<file path="src/rtl/miriscv_pkg.sv">
// rtl/miriscv_pkg.sv - shared state, owner and counter definitions for the memory arbiter
package miriscv_pkg;

  // Arbiter FSM states
  typedef enum logic {
    ARB_IDLE = 1'b0,
    ARB_BUSY = 1'b1
  } arb_state_e;

  // Owner of the outstanding access; the value doubles as the picker's pointer encoding
  typedef enum logic {
    OWN_INSTR = 1'b0,
    OWN_DATA  = 1'b1
  } arb_owner_e;

  // Latency counter width, enough for MEM_LATENCY up to 4
  localparam int ARB_CNT_W = 2;

  // Bit positions of the two requesters in the picker's req/gnt vectors
  localparam int ARB_REQ_INSTR = 0;
  localparam int ARB_REQ_DATA  = 1;

  // Counter value loaded at grant so that it reaches zero on the response cycle
  function automatic logic [ARB_CNT_W-1:0] arb_cnt_init(input int latency);
    arb_cnt_init = ARB_CNT_W'(latency - 1);
  endfunction

endpackage

</file>
<file path="src/rtl/miriscv_mem_arbiter_if.sv">
// rtl/miriscv_mem_arbiter_if.sv - fetch, LSU and RAM signals seen by the memory arbiter
interface miriscv_mem_arbiter_if;

  logic        instr_req_i;
  logic [31:0] instr_addr_i;
  logic        instr_gnt_o;
  logic        instr_rvalid_o;
  logic [31:0] instr_rdata_o;

  logic        data_req_i;
  logic        data_we_i;
  logic [3:0]  data_mask_i;
  logic [31:0] data_addr_i;
  logic [31:0] data_wdata_i;
  logic        data_gnt_o;
  logic        data_rvalid_o;
  logic [31:0] data_rdata_o;

  logic        mem_req_o;
  logic        mem_we_o;
  logic [3:0]  mem_mask_o;
  logic [31:0] mem_addr_o;
  logic [31:0] mem_wdata_o;
  logic [31:0] mem_rdata_i;

  // Arbiter side
  modport slave (
    input  instr_req_i, instr_addr_i,
    output instr_gnt_o, instr_rvalid_o, instr_rdata_o,
    input  data_req_i, data_we_i, data_mask_i, data_addr_i, data_wdata_i,
    output data_gnt_o, data_rvalid_o, data_rdata_o,
    output mem_req_o, mem_we_o, mem_mask_o, mem_addr_o, mem_wdata_o,
    input  mem_rdata_i
  );

  // Core and RAM side
  modport master (
    output instr_req_i, instr_addr_i,
    input  instr_gnt_o, instr_rvalid_o, instr_rdata_o,
    output data_req_i, data_we_i, data_mask_i, data_addr_i, data_wdata_i,
    input  data_gnt_o, data_rvalid_o, data_rdata_o,
    input  mem_req_o, mem_we_o, mem_mask_o, mem_addr_o, mem_wdata_o,
    output mem_rdata_i
  );

endinterface

</file>
<file path="src/rtl/miriscv_rr_arb2.sv">
// rtl/miriscv_rr_arb2.sv - two-way request picker; MIRISCV_ARB_DATA_PRIO_EN selects fixed data priority
module miriscv_rr_arb2
  import miriscv_pkg::*;
(
  input  logic [1:0] i_req,
  input  logic       i_ptr,
  output logic [1:0] o_gnt,
  output logic       o_ptr_nxt
);

`ifdef MIRISCV_ARB_DATA_PRIO_EN
  // Fixed priority: data wins any tie, pointer passes through untouched
  always_comb begin
    o_gnt = 2'b00;
    if (i_req[ARB_REQ_DATA]) begin
      o_gnt[ARB_REQ_DATA] = 1'b1;
    end else if (i_req[ARB_REQ_INSTR]) begin
      o_gnt[ARB_REQ_INSTR] = 1'b1;
    end
  end

  assign o_ptr_nxt = i_ptr;
`else
  // Round robin: a lone requester wins, a tie goes to the pointer, pointer moves to the loser
  always_comb begin
    o_gnt     = 2'b00;
    o_ptr_nxt = i_ptr;
    if (i_req[ARB_REQ_DATA] && (!i_req[ARB_REQ_INSTR] || (i_ptr == OWN_DATA))) begin
      o_gnt[ARB_REQ_DATA] = 1'b1;
      o_ptr_nxt           = OWN_INSTR;
    end else if (i_req[ARB_REQ_INSTR]) begin
      o_gnt[ARB_REQ_INSTR] = 1'b1;
      o_ptr_nxt            = OWN_DATA;
    end
  end
`endif

endmodule

</file>
<file path="src/rtl/miriscv_mem_arbiter.sv">
// rtl/miriscv_mem_arbiter.sv - shares one RAM port between fetch and LSU; option MIRISCV_ARB_DATA_PRIO_EN
module miriscv_mem_arbiter
  import miriscv_pkg::*;
#(
  parameter int MEM_LATENCY = 1
) (
  input logic                 clk,
  input logic                 reset,
  miriscv_mem_arbiter_if.slave bus
);

  arb_state_e           r_state;
  arb_owner_e           r_owner;
  logic [ARB_CNT_W-1:0] r_cnt;

  logic       w_slot;
  logic       w_resp;
  logic [1:0] w_req;
  logic [1:0] w_gnt;
  logic       w_ptr;
  logic       w_ptr_nxt;

  // Response and issue slots are suppressed while reset is held so nothing leaks out
  assign w_resp = !reset && (r_state == ARB_BUSY) && (r_cnt == '0);
  assign w_slot = !reset && ((r_state == ARB_IDLE) || (r_cnt == '0));
  assign w_req  = w_slot ? {bus.data_req_i, bus.instr_req_i} : 2'b00;

  miriscv_rr_arb2 u_arb (
    .i_req     (w_req),
    .i_ptr     (w_ptr),
    .o_gnt     (w_gnt),
    .o_ptr_nxt (w_ptr_nxt)
  );

`ifdef MIRISCV_ARB_DATA_PRIO_EN
  assign w_ptr = OWN_DATA;
`else
  logic r_ptr;

  // Round-robin pointer, starts favouring data and flips to the loser on every grant
  always_ff @(posedge clk) begin
    if (reset) begin
      r_ptr <= OWN_DATA;
    end else if (w_gnt != 2'b00) begin
      r_ptr <= w_ptr_nxt;
    end
  end

  assign w_ptr = r_ptr;
`endif

  // Arbiter FSM: track the single outstanding access, its owner and cycles to response
  always_ff @(posedge clk) begin
    if (reset) begin
      r_state <= ARB_IDLE;
      r_owner <= OWN_INSTR;
      r_cnt   <= '0;
    end else if (w_slot) begin
      if (w_gnt != 2'b00) begin
        r_state <= ARB_BUSY;
        r_owner <= w_gnt[ARB_REQ_DATA] ? OWN_DATA : OWN_INSTR;
        r_cnt   <= arb_cnt_init(MEM_LATENCY);
      end else begin
        r_state <= ARB_IDLE;
        r_cnt   <= '0;
      end
    end else begin
      r_cnt <= r_cnt - ARB_CNT_W'(1);
    end
  end

  // Grant, RAM request and response routing; idle buses are held at zero
  always_comb begin
    bus.instr_gnt_o    = w_gnt[ARB_REQ_INSTR];
    bus.data_gnt_o     = w_gnt[ARB_REQ_DATA];
    bus.mem_req_o      = 1'b0;
    bus.mem_we_o       = 1'b0;
    bus.mem_mask_o     = 4'b0000;
    bus.mem_addr_o     = '0;
    bus.mem_wdata_o    = '0;
    bus.instr_rvalid_o = 1'b0;
    bus.instr_rdata_o  = '0;
    bus.data_rvalid_o  = 1'b0;
    bus.data_rdata_o   = '0;

    if (w_gnt[ARB_REQ_DATA]) begin
      bus.mem_req_o   = 1'b1;
      bus.mem_we_o    = bus.data_we_i;
      bus.mem_mask_o  = bus.data_mask_i;
      bus.mem_addr_o  = bus.data_addr_i;
      bus.mem_wdata_o = bus.data_wdata_i;
    end else if (w_gnt[ARB_REQ_INSTR]) begin
      bus.mem_req_o  = 1'b1;
      bus.mem_addr_o = bus.instr_addr_i;
    end

    if (w_resp) begin
      if (r_owner == OWN_DATA) begin
        bus.data_rvalid_o = 1'b1;
        bus.data_rdata_o  = bus.mem_rdata_i;
      end else begin
        bus.instr_rvalid_o = 1'b1;
        bus.instr_rdata_o  = bus.mem_rdata_i;
      end
    end
  end

endmodule

</file>
<file path="src/flat_wrapper.sv">
// flat-port wrapper written by rule: the top's interface ports become plain ports
module miriscv_mem_arbiter_flat import miriscv_pkg::*;
#(
  parameter int MEM_LATENCY = 1
)
  (clk, reset, bus_instr_req_i, bus_instr_addr_i, bus_instr_gnt_o, bus_instr_rvalid_o, bus_instr_rdata_o, bus_data_req_i, bus_data_we_i, bus_data_mask_i, bus_data_addr_i, bus_data_wdata_i, bus_data_gnt_o, bus_data_rvalid_o, bus_data_rdata_o, bus_mem_req_o, bus_mem_we_o, bus_mem_mask_o, bus_mem_addr_o, bus_mem_wdata_o, bus_mem_rdata_i);
  miriscv_mem_arbiter_if bus_i ();
  input logic clk;
  input logic reset;
  input wire logic [$bits(bus_i.instr_req_i)-1:0] bus_instr_req_i;
  input wire logic [$bits(bus_i.instr_addr_i)-1:0] bus_instr_addr_i;
  output wire logic [$bits(bus_i.instr_gnt_o)-1:0] bus_instr_gnt_o;
  output wire logic [$bits(bus_i.instr_rvalid_o)-1:0] bus_instr_rvalid_o;
  output wire logic [$bits(bus_i.instr_rdata_o)-1:0] bus_instr_rdata_o;
  input wire logic [$bits(bus_i.data_req_i)-1:0] bus_data_req_i;
  input wire logic [$bits(bus_i.data_we_i)-1:0] bus_data_we_i;
  input wire logic [$bits(bus_i.data_mask_i)-1:0] bus_data_mask_i;
  input wire logic [$bits(bus_i.data_addr_i)-1:0] bus_data_addr_i;
  input wire logic [$bits(bus_i.data_wdata_i)-1:0] bus_data_wdata_i;
  output wire logic [$bits(bus_i.data_gnt_o)-1:0] bus_data_gnt_o;
  output wire logic [$bits(bus_i.data_rvalid_o)-1:0] bus_data_rvalid_o;
  output wire logic [$bits(bus_i.data_rdata_o)-1:0] bus_data_rdata_o;
  output wire logic [$bits(bus_i.mem_req_o)-1:0] bus_mem_req_o;
  output wire logic [$bits(bus_i.mem_we_o)-1:0] bus_mem_we_o;
  output wire logic [$bits(bus_i.mem_mask_o)-1:0] bus_mem_mask_o;
  output wire logic [$bits(bus_i.mem_addr_o)-1:0] bus_mem_addr_o;
  output wire logic [$bits(bus_i.mem_wdata_o)-1:0] bus_mem_wdata_o;
  input wire logic [$bits(bus_i.mem_rdata_i)-1:0] bus_mem_rdata_i;
  assign bus_i.instr_req_i = bus_instr_req_i;
  assign bus_i.instr_addr_i = bus_instr_addr_i;
  assign bus_instr_gnt_o = bus_i.instr_gnt_o;
  assign bus_instr_rvalid_o = bus_i.instr_rvalid_o;
  assign bus_instr_rdata_o = bus_i.instr_rdata_o;
  assign bus_i.data_req_i = bus_data_req_i;
  assign bus_i.data_we_i = bus_data_we_i;
  assign bus_i.data_mask_i = bus_data_mask_i;
  assign bus_i.data_addr_i = bus_data_addr_i;
  assign bus_i.data_wdata_i = bus_data_wdata_i;
  assign bus_data_gnt_o = bus_i.data_gnt_o;
  assign bus_data_rvalid_o = bus_i.data_rvalid_o;
  assign bus_data_rdata_o = bus_i.data_rdata_o;
  assign bus_mem_req_o = bus_i.mem_req_o;
  assign bus_mem_we_o = bus_i.mem_we_o;
  assign bus_mem_mask_o = bus_i.mem_mask_o;
  assign bus_mem_addr_o = bus_i.mem_addr_o;
  assign bus_mem_wdata_o = bus_i.mem_wdata_o;
  assign bus_i.mem_rdata_i = bus_mem_rdata_i;
  miriscv_mem_arbiter #(.MEM_LATENCY(MEM_LATENCY)) u_core (.clk(clk), .reset(reset), .bus(bus_i));
endmodule
</file>
<file path="config.mk">
export PLATFORM = ihp-sg13g2
export DESIGN_NAME = miriscv_mem_arbiter_flat
export DESIGN_NICKNAME = d
export VERILOG_FILES = /design/src/rtl/miriscv_pkg.sv /design/src/rtl/miriscv_mem_arbiter_if.sv /design/src/rtl/miriscv_rr_arb2.sv /design/src/rtl/miriscv_mem_arbiter.sv /design/src/flat_wrapper.sv
export SDC_FILE = /design/constraint.sdc
export NUM_CORES = 1
export LEC_CHECK = 0
export ABC_CLOCK_PERIOD_IN_PS = 1300
export BUFFER_PORTS_ARGS = -buffer_cell sg13g2_buf_2
export CAP_MARGIN = 10
export CORE_MARGIN = 35
export CORE_UTILIZATION = 33
export DETAILED_ROUTE_END_ITERATION = 7
export PLACE_DENSITY_LB_ADDON = 0.25
export SKIP_CTS_REPAIR_TIMING = 1
export SYNTH_ARGS = -nofsm -noshare
export SYNTH_HDL_FRONTEND = slang
export SYNTH_SLANG_ARGS = --single-unit
export TNS_END_PERCENT = 5
</file>
<file path="constraint.sdc">
create_clock -name clk -period 1.3 [get_ports clk]
set_input_delay 0.26 -clock clk [delete_from_list [all_inputs] [get_ports clk]]
set_output_delay 0.26 -clock clk [all_outputs]
set_load 0.05 [all_outputs]
</file>
<file path="ihp-sg13g2_excerpts/config.mk">
# Some lines of ihp-sg13g2/config.mk
# A value set with ?= is a default, which the design's own settings replace.
export DONT_USE_CELLS += \
sg13g2_lgcp_1 \
sg13g2_sighold \
sg13g2_slgcp_1 \
sg13g2_dfrbp_2
export MIN_ROUTING_LAYER    ?= Metal2
export MAX_ROUTING_LAYER    ?= Metal5
</file>
<file path="ihp-sg13g2_excerpts/tech.lef">
# Some lines of ihp-sg13g2/lef/sg13g2_tech.lef
LAYER Metal1
  TYPE ROUTING ;
  DIRECTION HORIZONTAL ;
  PITCH 0.42 ;
  WIDTH 0.16 ;
END Metal1
LAYER Metal2
  TYPE ROUTING ;
  DIRECTION VERTICAL ;
  PITCH 0.48 ;
  WIDTH 0.20 ;
END Metal2
LAYER Metal3
  TYPE ROUTING ;
  DIRECTION HORIZONTAL ;
  PITCH 0.42 ;
  WIDTH 0.20 ;
END Metal3
LAYER Metal4
  TYPE ROUTING ;
  DIRECTION VERTICAL ;
  PITCH 0.48 ;
  WIDTH 0.20 ;
END Metal4
LAYER Metal5
  TYPE ROUTING ;
  DIRECTION HORIZONTAL ;
  PITCH 0.42 ;
  WIDTH 0.20 ;
END Metal5
# Some lines of ihp-sg13g2/lef/sg13g2_stdcell.lef
SITE CoreSite
  CLASS CORE ;
  SIZE 0.48 BY 3.78 ;
END CoreSite
</file>
<file path="ihp-sg13g2_excerpts/setRC.tcl">
# Some lines of ihp-sg13g2/setRC.tcl
# Resistance in kohm and capacitance in pF, per um of wire. Final timing uses extracted values instead.
set_layer_rc -layer Metal2 -resistance 2.53519E-03 -capacitance 1.69121E-04
set_layer_rc -layer Metal3 -resistance 1.54329E-03 -capacitance 1.82832E-04
set_layer_rc -layer Metal4 -resistance 6.31424E-04 -capacitance 1.66454E-04
set_layer_rc -layer Metal5 -resistance 6.84051E-04 -capacitance 8.57431E-05
set_wire_rc -signal -resistance 2.07259E-03 -capacitance 1.73072E-04
set_wire_rc -clock -resistance 2.48603E-03 -capacitance 1.44812E-04
</file>
<file path="ihp-sg13g2_excerpts/cells.lib">
/* An excerpt, not the whole library; the values are those that the flow read. Cells: for some kinds
   of gate, the type with the most instances after synthesis of run 1. It also covers part of the
   worst setup path after synthesis of run 1. Some of that path's arcs have their delay table, with
   only the index points near the path's slews and loads. Of an arc's conditions, only those that
   set its delay on the path are kept. The other tables are samples, cut to their first index
   points. Everything else is left out. */
/* ihp-sg13g2/lib/sg13g2_stdcell_typ_1p20V_25C.lib */
library (sg13g2_stdcell_typ_1p20V_25C) {
  delay_model : table_lookup;
  capacitive_load_unit (1,pf);
  leakage_power_unit : "1pW";
  time_unit : "1ns";
  voltage_unit : "1V";
  nom_temperature : 25;
  nom_voltage : 1.2;
  operating_conditions (sg13g2_stdcell_typ_1p20V_25C) {
    process : 1;
    temperature : 25;
    voltage : 1.2;
  }
  power_lut_template (POWER_7x7ds1) {
    variable_1 : input_transition_time;
    variable_2 : total_output_net_capacitance;
  }
  lu_table_template (TIMING_DELAY_7x7ds1) {
    variable_1 : input_net_transition;
    variable_2 : total_output_net_capacitance;
  }
  cell (sg13g2_a21o_1) {
    area : 12.7008;
    pin (X) {
      direction : "output";
      function : "((A1*A2)+B1)";
      timing () {
        related_pin : "A2";
        timing_sense : positive_unate;
        timing_type : combinational;
        when : "!B1";
        cell_fall (TIMING_DELAY_7x7ds1) {
          index_1 ("0.0186, 0.0966");
          index_2 ("0.001, 0.0234");
          values ( \
            "0.100553, 0.165033", \
            "0.131804, 0.196942" \
          );
        }
      }
    }
    pin (A1) {
      direction : "input";
      capacitance : 0.00271758;
      rise_capacitance : 0.00270998;
      fall_capacitance : 0.00272519;
    }
    pin (A2) {
      direction : "input";
      capacitance : 0.00280734;
      rise_capacitance : 0.00285139;
      fall_capacitance : 0.00276328;
    }
    pin (B1) {
      direction : "input";
      capacitance : 0.00263163;
      rise_capacitance : 0.00269596;
      fall_capacitance : 0.00256731;
    }
  }
  cell (sg13g2_a21oi_1) {
    area : 9.072;
    cell_leakage_power : 114.477;
    pin (Y) {
      direction : "output";
      function : "!((A1*A2)+B1)";
      timing () {
        related_pin : "A2";
        timing_sense : negative_unate;
        timing_type : combinational;
        cell_rise (TIMING_DELAY_7x7ds1) {
          index_1 ("0.0186, 0.0966");
          index_2 ("0.0234, 0.039, 0.0648");
          values ( \
            "0.186451, 0.276798, 0.42621", \
            "0.219637, 0.310125, 0.459486" \
          );
        }
      }
    }
    pin (A1) {
      direction : "input";
      capacitance : 0.00301392;
      rise_capacitance : 0.00298592;
      fall_capacitance : 0.00304192;
    }
    pin (A2) {
      direction : "input";
      capacitance : 0.00304949;
      rise_capacitance : 0.00309582;
      fall_capacitance : 0.00300316;
    }
    pin (B1) {
      direction : "input";
      capacitance : 0.00287829;
      rise_capacitance : 0.0029488;
      fall_capacitance : 0.00280779;
    }
  }
  cell (sg13g2_and2_1) {
    area : 9.072;
    cell_leakage_power : 137.61;
    pin (X) {
      direction : "output";
      function : "(A*B)";
      internal_power () {
        related_pin : "B";
        rise_power (POWER_7x7ds1) {
          index_1 ("0.0186, 0.0966");
          index_2 ("0.001, 0.0234");
          values ( \
            "0.00794628, 0.00835555", \
            "0.00769558, 0.00806195" \
          );
        }
      }
    }
    pin (A) {
      direction : "input";
      capacitance : 0.00254256;
      rise_capacitance : 0.00254437;
      fall_capacitance : 0.00254074;
    }
    pin (B) {
      direction : "input";
      capacitance : 0.00253612;
      rise_capacitance : 0.0025895;
      fall_capacitance : 0.00248274;
    }
  }
  cell (sg13g2_buf_1) {
    area : 7.2576;
    pin (X) {
      direction : "output";
      function : "A";
      timing () {
        related_pin : "A";
        timing_sense : positive_unate;
        timing_type : combinational;
        cell_fall (TIMING_DELAY_7x7ds1) {
          index_1 ("0.0186, 0.0966");
          index_2 ("0.0234, 0.039, 0.0648");
          values ( \
            "0.107891, 0.142774, 0.200168", \
            "0.142136, 0.177085, 0.234525" \
          );
        }
      }
    }
    pin (A) {
      direction : "input";
      capacitance : 0.00226339;
      rise_capacitance : 0.00229273;
      fall_capacitance : 0.00223405;
    }
  }
  cell (sg13g2_nand2_1) {
    area : 7.2576;
    cell_leakage_power : 81.2456;
    pin (Y) {
      direction : "output";
      function : "!(A*B)";
    }
    pin (A) {
      direction : "input";
      capacitance : 0.00288593;
      rise_capacitance : 0.00292764;
      fall_capacitance : 0.00284422;
    }
    pin (B) {
      direction : "input";
      capacitance : 0.00297812;
      rise_capacitance : 0.00309603;
      fall_capacitance : 0.0028602;
    }
  }
  cell (sg13g2_nand2b_1) {
    area : 9.072;
    pin (Y) {
      direction : "output";
      function : "!(!A_N*B)";
      timing () {
        related_pin : "B";
        timing_sense : negative_unate;
        timing_type : combinational;
        cell_fall (TIMING_DELAY_7x7ds1) {
          index_1 ("0.0186, 0.0966");
          index_2 ("0.001, 0.0234");
          values ( \
            "0.0378554, 0.132506", \
            "0.0611691, 0.167966" \
          );
        }
      }
    }
    pin (A_N) {
      direction : "input";
      capacitance : 0.00224218;
      rise_capacitance : 0.0022721;
      fall_capacitance : 0.00221226;
    }
    pin (B) {
      direction : "input";
      capacitance : 0.00302537;
      rise_capacitance : 0.00314371;
      fall_capacitance : 0.00290704;
    }
  }
}
</file>
* The excerpt's cells in the synthesized netlist of run 1
Instances and area:
- and2_1 | count 101, area 916.3 um2
- a21oi_1 | count 35, area 317.5 um2
- nand2_1 | count 34, area 246.8 um2
- a21o_1 | count 32, area 406.4 um2
- buf_1 | count 27, area 196.0 um2
- nand2b_1 | count 3, area 27.2 um2
- other types (13) | count 60, area 792.9 um2
- total | count 292, area 2903.0 um2

* Cell delays on the worst setup path before layout of run 1
Ideal clock, no wire load.
Start of the path: path type input-to-output, arrival at the input port 0.2600 ns
Arcs:
- buf_2 | timing arc A -> X, edge in and out rise -> rise, slew at the input 0.0000 ns, output load 0.0276 pF, cell delay 0.0877 ns
- nand2b_1 | timing arc B -> Y, edge in and out rise -> fall, slew at the input 0.0663 ns, output load 0.0069 pF, cell delay 0.0790 ns
- buf_1 | timing arc A -> X, edge in and out fall -> fall, slew at the input 0.0582 ns, output load 0.0250 pF, cell delay 0.1288 ns
- buf_1 | timing arc A -> X, edge in and out fall -> fall, slew at the input 0.0848 ns, output load 0.0276 pF, cell delay 0.1464 ns
- a21o_1 | timing arc A2 -> X, edge in and out fall -> fall, slew at the input 0.0928 ns, output load 0.0030 pF, cell delay 0.1361 ns
- a21oi_1 | timing arc A2 -> Y, edge in and out fall -> rise, slew at the input 0.0282 ns, output load 0.0500 pF, cell delay 0.3446 ns
At the end point: arrival time 1.1827 ns, data required time 1.0400 ns, path slack -0.1427 ns

==> impl_metrics.py, run 1 <==
metrics = {
    "status": {
        "status": "complete, but fails checks",
        "violations": "setup timing",
    },
    "timing": {
        "drv_fanout": 0,
        "skew_ns": 0.000896,
        "layout_min_cycle_time_ns": 1.45,
        "fmax_mhz": 688,
        "maxSlewHeadroom": 0.932,
        "layout_setup_ws_ns": -0.154,
        "tightest_slew_ns": 0.171,
        "slew_violations": 0,
        "rsz0062_at_grt": "yes",
        "fin_crit_sh": 1.12,
        "setup_violations": 102,
        "final-hold-violation-count": 0,
    },
    "yosys": {
        "synthCells": 292,
        "yosysSeqAreaShare": 0.0844,
        "ys_ff_latch": 5,
        "yosysWarnings": 1,
        "syn-mean-instance-area_sq_um": 9.94,
        "synth_cell_type_count": 19,
        "netlist_area_sq_mm": 0.00290,
    },
    "worst_setup_path": {
        "path_buf_inv": 5,
        "crit_required_ns": 1.04,
        "worstPathMaxFanout": 8,
        "path_class": "reg -> out",
        "critPathCaptureType": "output pin",
        "critical_path.top_delay_family": "buffers and inverters",
        "path_cells": "buf_2, nor4_2, buf_2, buf_1, buf_1, and2_1, buf_4",
        "cp_slowest_stage_delay_ns": 0.18,
        "arrival_ns": 1.19,
        "slowest_stage": "dfrbpq_1",
        "cp-start-kind": "register",
    },
    "worst_hold_path": {
        "hold_class": "in -> reg",
    },
    "floorplanning": {
        "taps": 0,
        "rows": 24,
        "start_util": 0.342,
        "chipHeight_microns": 164,
        "core_area_sq_mm": 0.00849,
        "die_w_microns": 164,
        "pin_count": 275,
        "die-area_sq_mm": 0.0268,
    },
    "grt": {
        "grt_use_total": 0.0937,
        "antenna_found_initial": 0,
        "overflow": 0,
        "grt_pass1_wl_microns": 26100,
        "grt_pass1_vias": 2974,
        "grt_max_degree": 9,
    },
    "finish": {
        "final_cell_mix": "159 x buf_2, 131 x buf_8, 90 x and2_1",
        "area_growth_pct": 180,
        "final_util": 0.957,
        "final_common_cell": "buf_2",
        "antenna_cells": 0,
        "final_nets": 748,
        "fin_cells": 610,
        "drive_gt1_frac": 0.616,
    },
    "routing": {
        "vias": 3770,
        "drc_errors": 0,
        "wl_per_cell_microns": 44.0,
        "wl_microns": 26800,
        "vias_per_cell": 6.18,
        "drt_iter0_markers": 345,
        "drt-pass1-iter-count": 4,
        "drtAntennaViolNets": 0,
    },
    "power": {
        "powerDensity_mw_per_mm2": 185,
        "total_power_mw": 1.50,
        "p_leak_nw": 184,
        "ir_worst_vdd_mv": 2.92,
    },
    "placement": {
        "hpwl_microns": 18600,
        "numPortBuffers": 274,
        "dp_worst_setup_slack_ns": -0.0501,
        "placedCellCount": 601,
        "routabilityCongestion": 0.662,
    },
    "clock_tree": {
        "htreeDepth": 1,
        "cts_root_buf": "buf_4",
        "cts.reportedPaths.clkPinSlew_ns": 0.03,
        "clock_latency_ns": 0.16,
        "cts_max_path_buffers": 2,
        "cts_buffers": 3,
        "cts.sinks": 5,
        "cts_tree": "done",
    },
    "job": {
        "maxCapViolCount": 0,
    },
}
-- routing by layer --
metal / part of all wire / wire length [microns] / track usage / up-vias
Metal5: 0.000037 / 1 / 0 / -
Metal4: 0.066 / 1780 / 0 / 2
Metal3: 0.47 / 12500 / 0.175 / 273
Metal2: 0.47 / 12500 / 0.201 / 1900
Metal1: - / - / - / 1595
-- cells by family after synthesis --
logic type,synth area share
buffers and inverters,0.104
AND/OR/NAND/NOR,0.554
AO/OA/AOI/OAI,0.256
flip-flops,0.0844
other,0.00250
-- per-stage QoR --
stage | area (sq um) | TNS (ns) | hold slack [ns]
CTS | 6100 | -10.17 | 0.301
detailed placement | 6050 | -1.52 | 0.327
global route | 8120 | -12.85 | 0.323
global placement | 6050 | -0.378 | 0.320
finish | 8120 | -6.03 | 0.305
floorplan | 3120 | -1.41 | 0.300
-- state kept, by name, indices dropped and copies added (netlist names) --
| register | count |
|---|---|
| u_core.r_owner | 1 |
| u_core.r_state | 1 |
| u_core.r_cnt | 2 |
| u_core.r_ptr | 1 |
-- power by group --
group | internal (mW) | total, mW | switching [mW]
sequential | 0.214 | 0.218 | 0.00426
combinational | 0.544 | 1.15 | 0.604
clock | 0.0864 | 0.133 | 0.0465
total | 0.845 | 1.50 | 0.655
-- worst min-delay path, delay by kind of cell --
kind	cells	cell delay (ns)
AOI/OAI and AO/OA	1	0.04
buffers and inverters	2	0.12
-- cells in the mapped netlist --
master      n  share of area
and2_1    101           0.32
a21oi_1    35           0.11
nand2_1    34          0.085
a21o_1     32           0.14
nand3_1    32           0.10
buf_1      27          0.068
dfrbpq_1    5          0.084
buf_2       4          0.012
inv_1       4         0.0075
nand2b_1    3         0.0094
and4_1      2          0.010
buf_8       2          0.016
nor2_1      2         0.0050
nor3_1      2         0.0062
nor4_2      2          0.015
o21ai_1     2         0.0062
and3_1      1         0.0044
or2_1       1         0.0031
tiehi       1         0.0025
-- final cells by class --
class | count | area (sq um)
inverters | 4 | 21.8
repair buffers | 343 | 5200
flip-flops and latches | 5 | 249
multi-input cells | 249 | 2560
clock inverters | 1 | 5.44
tie cells | 5 | 36.3
fillers | 139 | 368
clock buffers | 3 | 43.5
-- final timing paths --
kind / startpoint / end / slack, ns / cells past startpoint
hold reg to reg: u_core.r_ptr$_SDFFE_PP1P_ / u_core.r_ptr$_SDFFE_PP1P_ / 0.37 / 2
setup / recovery: u_core.r_cnt[0]$_SDFF_PP0_ / bus_instr_rdata_o[13] / -0.15 / 7
hold / removal: reset / u_core.r_state$_SDFFE_PP0P_ / 0.31 / 3
setup reg to reg: u_core.r_cnt[0]$_SDFF_PP0_ / u_core.r_ptr$_SDFFE_PP1P_ / 0.38 / 5
Note: power is estimated with default switching activity, not from simulation.
==> inputs of run 2 (changes only) <==
--- a/config.mk
+++ b/config.mk
@@ -5,6 +5,7 @@
 export SDC_FILE = /design/constraint.sdc
 export NUM_CORES = 1
 export LEC_CHECK = 0
+export ABC_AREA = 1
 export ABC_CLOCK_PERIOD_IN_PS = 1300
 export BUFFER_PORTS_ARGS = -buffer_cell sg13g2_buf_2
 export CAP_MARGIN = 10
==> run 2 against run 1 <==
  * The flow still finishes with violations (setup timing)
  * Via count down 11%
  * Routed wire length fell by 9.6%
  * Combinational power is essentially flat
  * Non-clock buffer count down 21
  * Critical endpoint is now bus_mem_addr_o[16]
  * Largest cell class unchanged
  * Largest power group unchanged
==> impl_metrics.py, run 2 <==
metrics = {
    "clock_tree": {
        "cts_max_path_buffers": 2,
        "clock_latency_ns": 0.16,
        "cts_root_buf": "buf_4",
        "cts_buffers": 3,
        "htreeDepth": 1,
        "cts.reportedPaths.clkPinSlew_ns": 0.03,
        "cts_tree": "done",
        "cts.sinks": 5,
    },
    "yosys": {
        "synth.cells.most_frequent": "66 x nor2_1, 64 x nand3_1, 40 x nand2_1",
        "yosysWarnings": 1,
        "synth_top_area_frac": 0.202,
        "yosysMostFrequentCell": "nor2_1",
        "ys_ff_latch": 5,
        "yosys.area.top_type": "nand3_1",
        "synthCells": 293,
        "syn-mean-instance-area_sq_um": 9.81,
        "netlist_area_sq_mm": 0.00287,
        "synth_cell_type_count": 18,
        "yosys-top-cells-area": "nand3_1 20%, nor2b_2 17%, nor2_1 17%",
        "yosys_most_used_dff": "dfrbpq_1",
        "yosysSeqAreaShare": 0.0852,
    },
    "floorplanning": {
        "rows": 23,
        "die_w_microns": 163,
        "die-area_sq_mm": 0.0267,
        "start_util": 0.355,
        "taps": 0,
        "core_area_sq_mm": 0.00810,
        "pin_count": 275,
        "chipHeight_microns": 163,
    },
    "routing": {
        "drtAntennaViolNets": 0,
        "vias": 3360,
        "drt-pass1-iter-count": 4,
        "wl_per_cell_microns": 40.6,
        "drt_iter0_markers": 392,
        "vias_per_cell": 5.63,
        "wl_microns": 24200,
        "drc_errors": 0,
    },
    "status": {
        "violations": "setup timing",
        "status": "complete, but fails checks",
    },
    "placement": {
        "numPortBuffers": 274,
        "hpwl_microns": 17200,
        "place_area_sq_mm": 0.00545,
        "routabilityCongestion": 0.641,
        "placedCellCount": 587,
    },
    "grt": {
        "antenna_found_initial": 0,
        "grt_pass1_wl_microns": 23600,
        "grt_use_total": 0.0862,
        "overflow": 0,
        "grt_pass1_vias": 2698,
        "grt_max_degree": 9,
    },
    "job": {
        "maxCapViolCount": 0,
    },
    "worst_hold_path": {
        "hold_class": "in -> reg",
        "min_path_cells": 2,
        "min-delay-start": "reset",
        "holdPathEnd": "u_core.r_state$_SDFFE_PP0P_",
    },
    "timing": {
        "final-hold-violation-count": 0,
        "fmax_mhz": 677,
        "rsz0062_at_grt": "yes",
        "drv_fanout": 0,
        "setup_violations": 129,
        "slew_violations": 0,
        "maxSlewHeadroom": 0.916,
        "skew_ns": 0.00427,
        "fin_crit_sh": 1.14,
        "layout_min_cycle_time_ns": 1.48,
        "layout_setup_ws_ns": -0.177,
        "tightest_slew_ns": 0.210,
    },
    "worst_setup_path": {
        "arrival_ns": 1.22,
        "crit_required_ns": 1.04,
        "slowest_stage": "dfrbpq_2",
        "rr_startpoint": "u_core.r_cnt[0]$_SDFF_PP0_",
        "cp_slowest_stage_delay_ns": 0.21,
        "cp-start-kind": "register",
        "cp_common_cell": "buf_8",
        "worstPathMaxFanout": 7,
        "path_class": "reg -> out",
        "r2r_end": "u_core.r_ptr$_SDFFE_PP1P_",
        "r2r_setup_slack_ns": 0.29,
        "path_cells": "inv_8, nand2_2, a21oi_2, buf_8, buf_2, nand3_1, nand2_1, buf_8",
        "reg2regPathDepth": 8,
        "critPathCaptureType": "output pin",
    },
    "finish": {
        "fin_cells": 597,
        "final_nets": 735,
        "area_growth_pct": 150,
        "regMostFlops": "u_core.r_cnt",
        "largest_reg_flops": 2,
        "drive_gt1_frac": 0.645,
        "antenna_cells": 0,
        "fill_cells": 206,
        "final_cell_mix": "160 x buf_2, 90 x buf_8, 64 x nor2_1, 64 x nand3_1, 63 x buf_4",
        "stdcell_area_sq_mm": 0.00720,
        "final_common_cell": "buf_2",
    },
    "power": {
        "powerDensity_mw_per_mm2": 207,
        "p_int_mw": 0.828,
        "switching_power_mw": 0.664,
        "seqPwrFrac": 0.145,
        "combPwrFrac": 0.766,
        "ir_worst_vdd_mv": 1.55,
        "switching_share": 0.445,
        "p_leak_nw": 188,
        "clockPowerShare": 0.089,
    },
}
## run 2: layout make-up
class | instances | area (sq um) | share of cell area
sequential | 5 | 249 | 0.0345
multi-input combinational | 219 | 2030 | 0.283
tie | 5 | 36.3 | 0.00504
inverter | 42 | 258 | 0.0358
timing repair buffer | 322 | 4570 | 0.635
clock inverter | 1 | 5.44 | 0.000756
clock buffer | 3 | 43.5 | 0.00605
## run 2: power groups by stage
| stage | clock (mW) | combinational (mW) | sequential [mW] |
|---|---|---|---|
| after detailed placement | 0 | 0.842 | 0.217 |
| after global placement | 0 | 0.832 | 0.216 |
| final | 0.133 | 1.14 | 0.216 |
| after floorplan | 0 | 0.522 | 0.216 |
| after CTS | 0.129 | 0.844 | 0.215 |
| after global routing | 0.144 | 1.18 | 0.216 |
## run 2: cell families after synthesis
kind of cell           after synthesis  share of synthesized area
AND/OR/NAND/NOR                    216                      0.667
buffers and inverters               68                      0.232
other                                1                    0.00253
AO/OA/AOI/OAI                        3                     0.0133
flip-flops                           5                     0.0852
## run 2: critical path, delay by kind of cell, from the launching register on
family	cells	cell delay, ns
DFF	1	0.21
and+or+nand+nor	3	0.27
AOI/OAI and AO/OA	1	0.20
buffers and inverters	4	0.38
## run 2: worst max-delay path by stage
stage,startpoint,to,slack [ns]
floorplan,reset,bus_data_rdata_o[10],0.12
global placement,reset,bus_mem_addr_o[0],-0.02
detailed placement,reset,bus_mem_addr_o[0],-0.05
CTS,u_core.r_cnt[0]$_SDFF_PP0_,bus_mem_addr_o[30],-0.19
global route,u_core.r_cnt[0]$_SDFF_PP0_,bus_mem_addr_o[16],-0.22
finish,u_core.r_cnt[0]$_SDFF_PP0_,bus_mem_addr_o[16],-0.18
## run 2: layer usage
layer	track usage	part of all wire	vias to the layer above	wire, microns
Metal1	-	-	1497	-
Metal2	0.180	0.46	1638	11200
Metal3	0.165	0.48	220	11600
Metal4	0	0.060	5	1460
Metal5	0	0.0015	-	37
## run 2: per-stage QoR
| stage | util | power (mW) | setup slack [ns] | TNS (ns) | hold slack [ns] |
|---|---|---|---|---|---|
| 3_3_place_gp | 0.673 | 1.05 | -0.0170 | -0.161 | 0.300 |
| 6_report | 0.889 | 1.49 | -0.177 | -9.57 | 0.287 |
| 4_1_cts | 0.679 | 1.19 | -0.191 | -9.93 | 0.267 |
| 5_1_grt | 0.889 | 1.54 | -0.217 | -16.15 | 0.290 |
| 3_5_place_dp | 0.673 | 1.06 | -0.0470 | -0.615 | 0.305 |
| 2_1_floorplan | - | 0.737 | 0.116 | 0 | 0.274 |
==> inputs of run 3 (changes only) <==
--- a/config.mk
+++ b/config.mk
@@ -6,13 +6,13 @@
 export NUM_CORES = 1
 export LEC_CHECK = 0
 export ABC_AREA = 1
-export ABC_CLOCK_PERIOD_IN_PS = 1300
+export ABC_CLOCK_PERIOD_IN_PS = 1230
 export BUFFER_PORTS_ARGS = -buffer_cell sg13g2_buf_2
 export CAP_MARGIN = 10
 export CORE_MARGIN = 35
-export CORE_UTILIZATION = 33
+export CORE_UTILIZATION = 30
 export DETAILED_ROUTE_END_ITERATION = 7
-export PLACE_DENSITY_LB_ADDON = 0.25
+export PLACE_DENSITY_LB_ADDON = 0.1
 export SKIP_CTS_REPAIR_TIMING = 1
 export SYNTH_ARGS = -nofsm -noshare
 export SYNTH_HDL_FRONTEND = slang
==> constraint.sdc (replaced) <==
create_clock -name clk -period 1.23 [get_ports clk]
set_input_delay 0.246 -clock clk [delete_from_list [all_inputs] [get_ports clk]]
set_output_delay 0.246 -clock clk [all_outputs]
set_load 0.05 [all_outputs]
==> run 3 against run 2 <==
  * The run still ends with setup timing unresolved
  * Register-to-register slack about the same
  * Via count shrank 6.2%
  * Power rose by 6.5%
  * Routed wire length is 6.9% lower
  * Critical path depth increased by 1
  * Die area grew 5.7%
  * Design area grew 5.9%
  * Core utilization down 6.1 points
  * Worst setup slack improved by 0.043 ns
  * First-iteration DRC count down 26%
  * Critical endpoint is now bus_mem_addr_o[22]
==> impl_metrics.py, run 3 (same netlist as run 2, synthesis figures left out) <==
metrics = {
    "timing": {
        "fmax_mhz": 733,
        "drv_fanout": 0,
        "maxSlewHeadroom": 0.940,
        "skew_ns": 0.00141,
        "layout_min_cycle_time_ns": 1.36,
        "slew_violations": 0,
        "rsz0062_at_grt": "yes",
        "final-hold-violation-count": 0,
        "tightest_slew_ns": 0.149,
        "setup_violations": 116,
        "layout_setup_ws_ns": -0.134,
        "fin_crit_sh": 1.11,
    },
    "floorplanning": {
        "rows": 25,
        "die-area_sq_mm": 0.0282,
        "die_w_microns": 168,
        "start_util": 0.312,
        "core_area_sq_mm": 0.00921,
        "chipHeight_microns": 168,
        "pin_count": 275,
        "taps": 0,
    },
    "placement": {
        "routabilityCongestion": 0.634,
        "place_area_sq_mm": 0.00560,
        "placedCellCount": 595,
        "numPortBuffers": 274,
        "hpwl_microns": 17000,
    },
    "finish": {
        "final_common_cell": "buf_2",
        "multi_input_comb_area_sq_mm": 0.00209,
        "largest_reg_flops": 2,
        "area_growth_pct": 165,
        "antenna_cells": 0,
        "drive_gt1_frac": 0.674,
        "final_cell_mix": "151 x buf_2, 110 x buf_8, 64 x nand3_1",
        "stdcell_area_sq_mm": 0.00762,
        "regArea_sq_um": 252,
        "regMostFlops": "u_core.r_cnt",
        "fin_cells": 605,
        "final_nets": 743,
        "fill_cells": 323,
    },
    "routing": {
        "vias": 3152,
        "wl_microns": 22600,
        "drtAntennaViolNets": 0,
        "drt-pass1-iter-count": 5,
        "drc_errors": 0,
        "metal3RoutedLength_microns": 10600,
        "vias_per_cell": 5.21,
        "wl_metal2_microns": 11100,
        "wl_per_cell_microns": 37.3,
        "wl_metal4_microns": 794,
        "drt_iter0_markers": 289,
    },
    "worst_setup_path": {
        "path_class": "reg -> out",
        "critPathCaptureType": "output pin",
        "crit_required_ns": 0.98,
        "worstPathMaxFanout": 8,
        "arrival_ns": 1.12,
        "cp-start-kind": "register",
    },
    "grt": {
        "grt_pass1_wl_microns": 23500,
        "grt_pass1_vias": 2666,
        "overflow": 0,
        "grt_use_total": 0.0800,
        "antenna_found_initial": 0,
        "grt_max_degree": 9,
    },
    "status": {
        "status": "complete, but fails checks",
        "violations": "setup timing",
    },
    "power": {
        "p_leak_nw": 231,
        "ir_worst_vdd_mv": 2.81,
        "powerDensity_mw_per_mm2": 209,
    },
    "clock_tree": {
        "cts.reportedPaths.clkPinSlew_ns": 0.03,
        "cts_root_buf": "buf_4",
        "clock_latency_ns": 0.16,
        "cts_buffers": 3,
        "cts_tree": "done",
        "cts_max_path_buffers": 2,
        "cts.sinks": 5,
        "htreeDepth": 1,
    },
    "worst_hold_path": {
        "hold_class": "reg -> reg",
    },
    "job": {
        "maxCapViolCount": 0,
    },
}
[run 3: layer usage]
metal / track usage / vias to the layer above / share of wire
Metal1: - / 1522 / -
Metal2: 0.169 / 1506 / 0.49
Metal3: 0.152 / 119 / 0.47
Metal4: 0 / 5 / 0.035
Metal5: 0 / - / 0.00080
[run 3: critical path: stages, from the launching register on]
cell and delay, ns:
dfrbpq_2 0.21, inv_8 0.03, nand2_2 0.05, a21oi_2 0.09, buf_8 0.10, buf_8 0.08
buf_8 0.08, nand3_1 0.12, nand2_1 0.10, buf_8 0.11
[run 3: path summary, 6_finish.rpt]
kind | end | cells after the start | startpoint | slack, ns
setup reg to reg | u_core.r_ptr$_SDFFE_PP1P_ | 9 | u_core.r_cnt[0]$_SDFF_PP0_ | 0.30
hold reg to reg | u_core.r_cnt[1]$_SDFF_PP0_ | 2 | u_core.r_cnt[1]$_SDFF_PP0_ | 0.30
hold / removal | u_core.r_cnt[1]$_SDFF_PP0_ | 2 | u_core.r_cnt[1]$_SDFF_PP0_ | 0.30
setup / recovery | bus_mem_addr_o[22] | 9 | u_core.r_cnt[0]$_SDFF_PP0_ | -0.13
[run 3: report_power, final]
group / internal (mW) / switching (mW)
Sequential: 0.225 / 0.00364
Combinational: 0.590 / 0.637
Clock: 0.0911 / 0.0423
[run 3: final cells by class]
class | instances | share of cell area
clock inverters | 1 | 0.000714
inverters | 42 | 0.0336
multi-input cells | 219 | 0.275
flip-flops and latches | 5 | 0.0331
repair buffers | 330 | 0.648
tie cells | 5 | 0.00476
clock buffers | 3 | 0.00572
[run 3: stage by stage]
stage / setup slack [ns] / TNS [ns] / utilization / hold WS [ns] / power, mW
floorplan: 0.0673 / 0 / - / 0.274 / 0.779
detailed placement: -0.0673 / -0.553 / 0.609 / 0.304 / 1.14
finish: -0.134 / -5.92 / 0.827 / 0.297 / 1.59
CTS: -0.192 / -13.12 / 0.614 / 0.314 / 1.28
global route: -0.210 / -15.04 / 0.827 / 0.305 / 1.66
global placement: -0.0149 / -0.0524 / 0.609 / 0.297 / 1.13
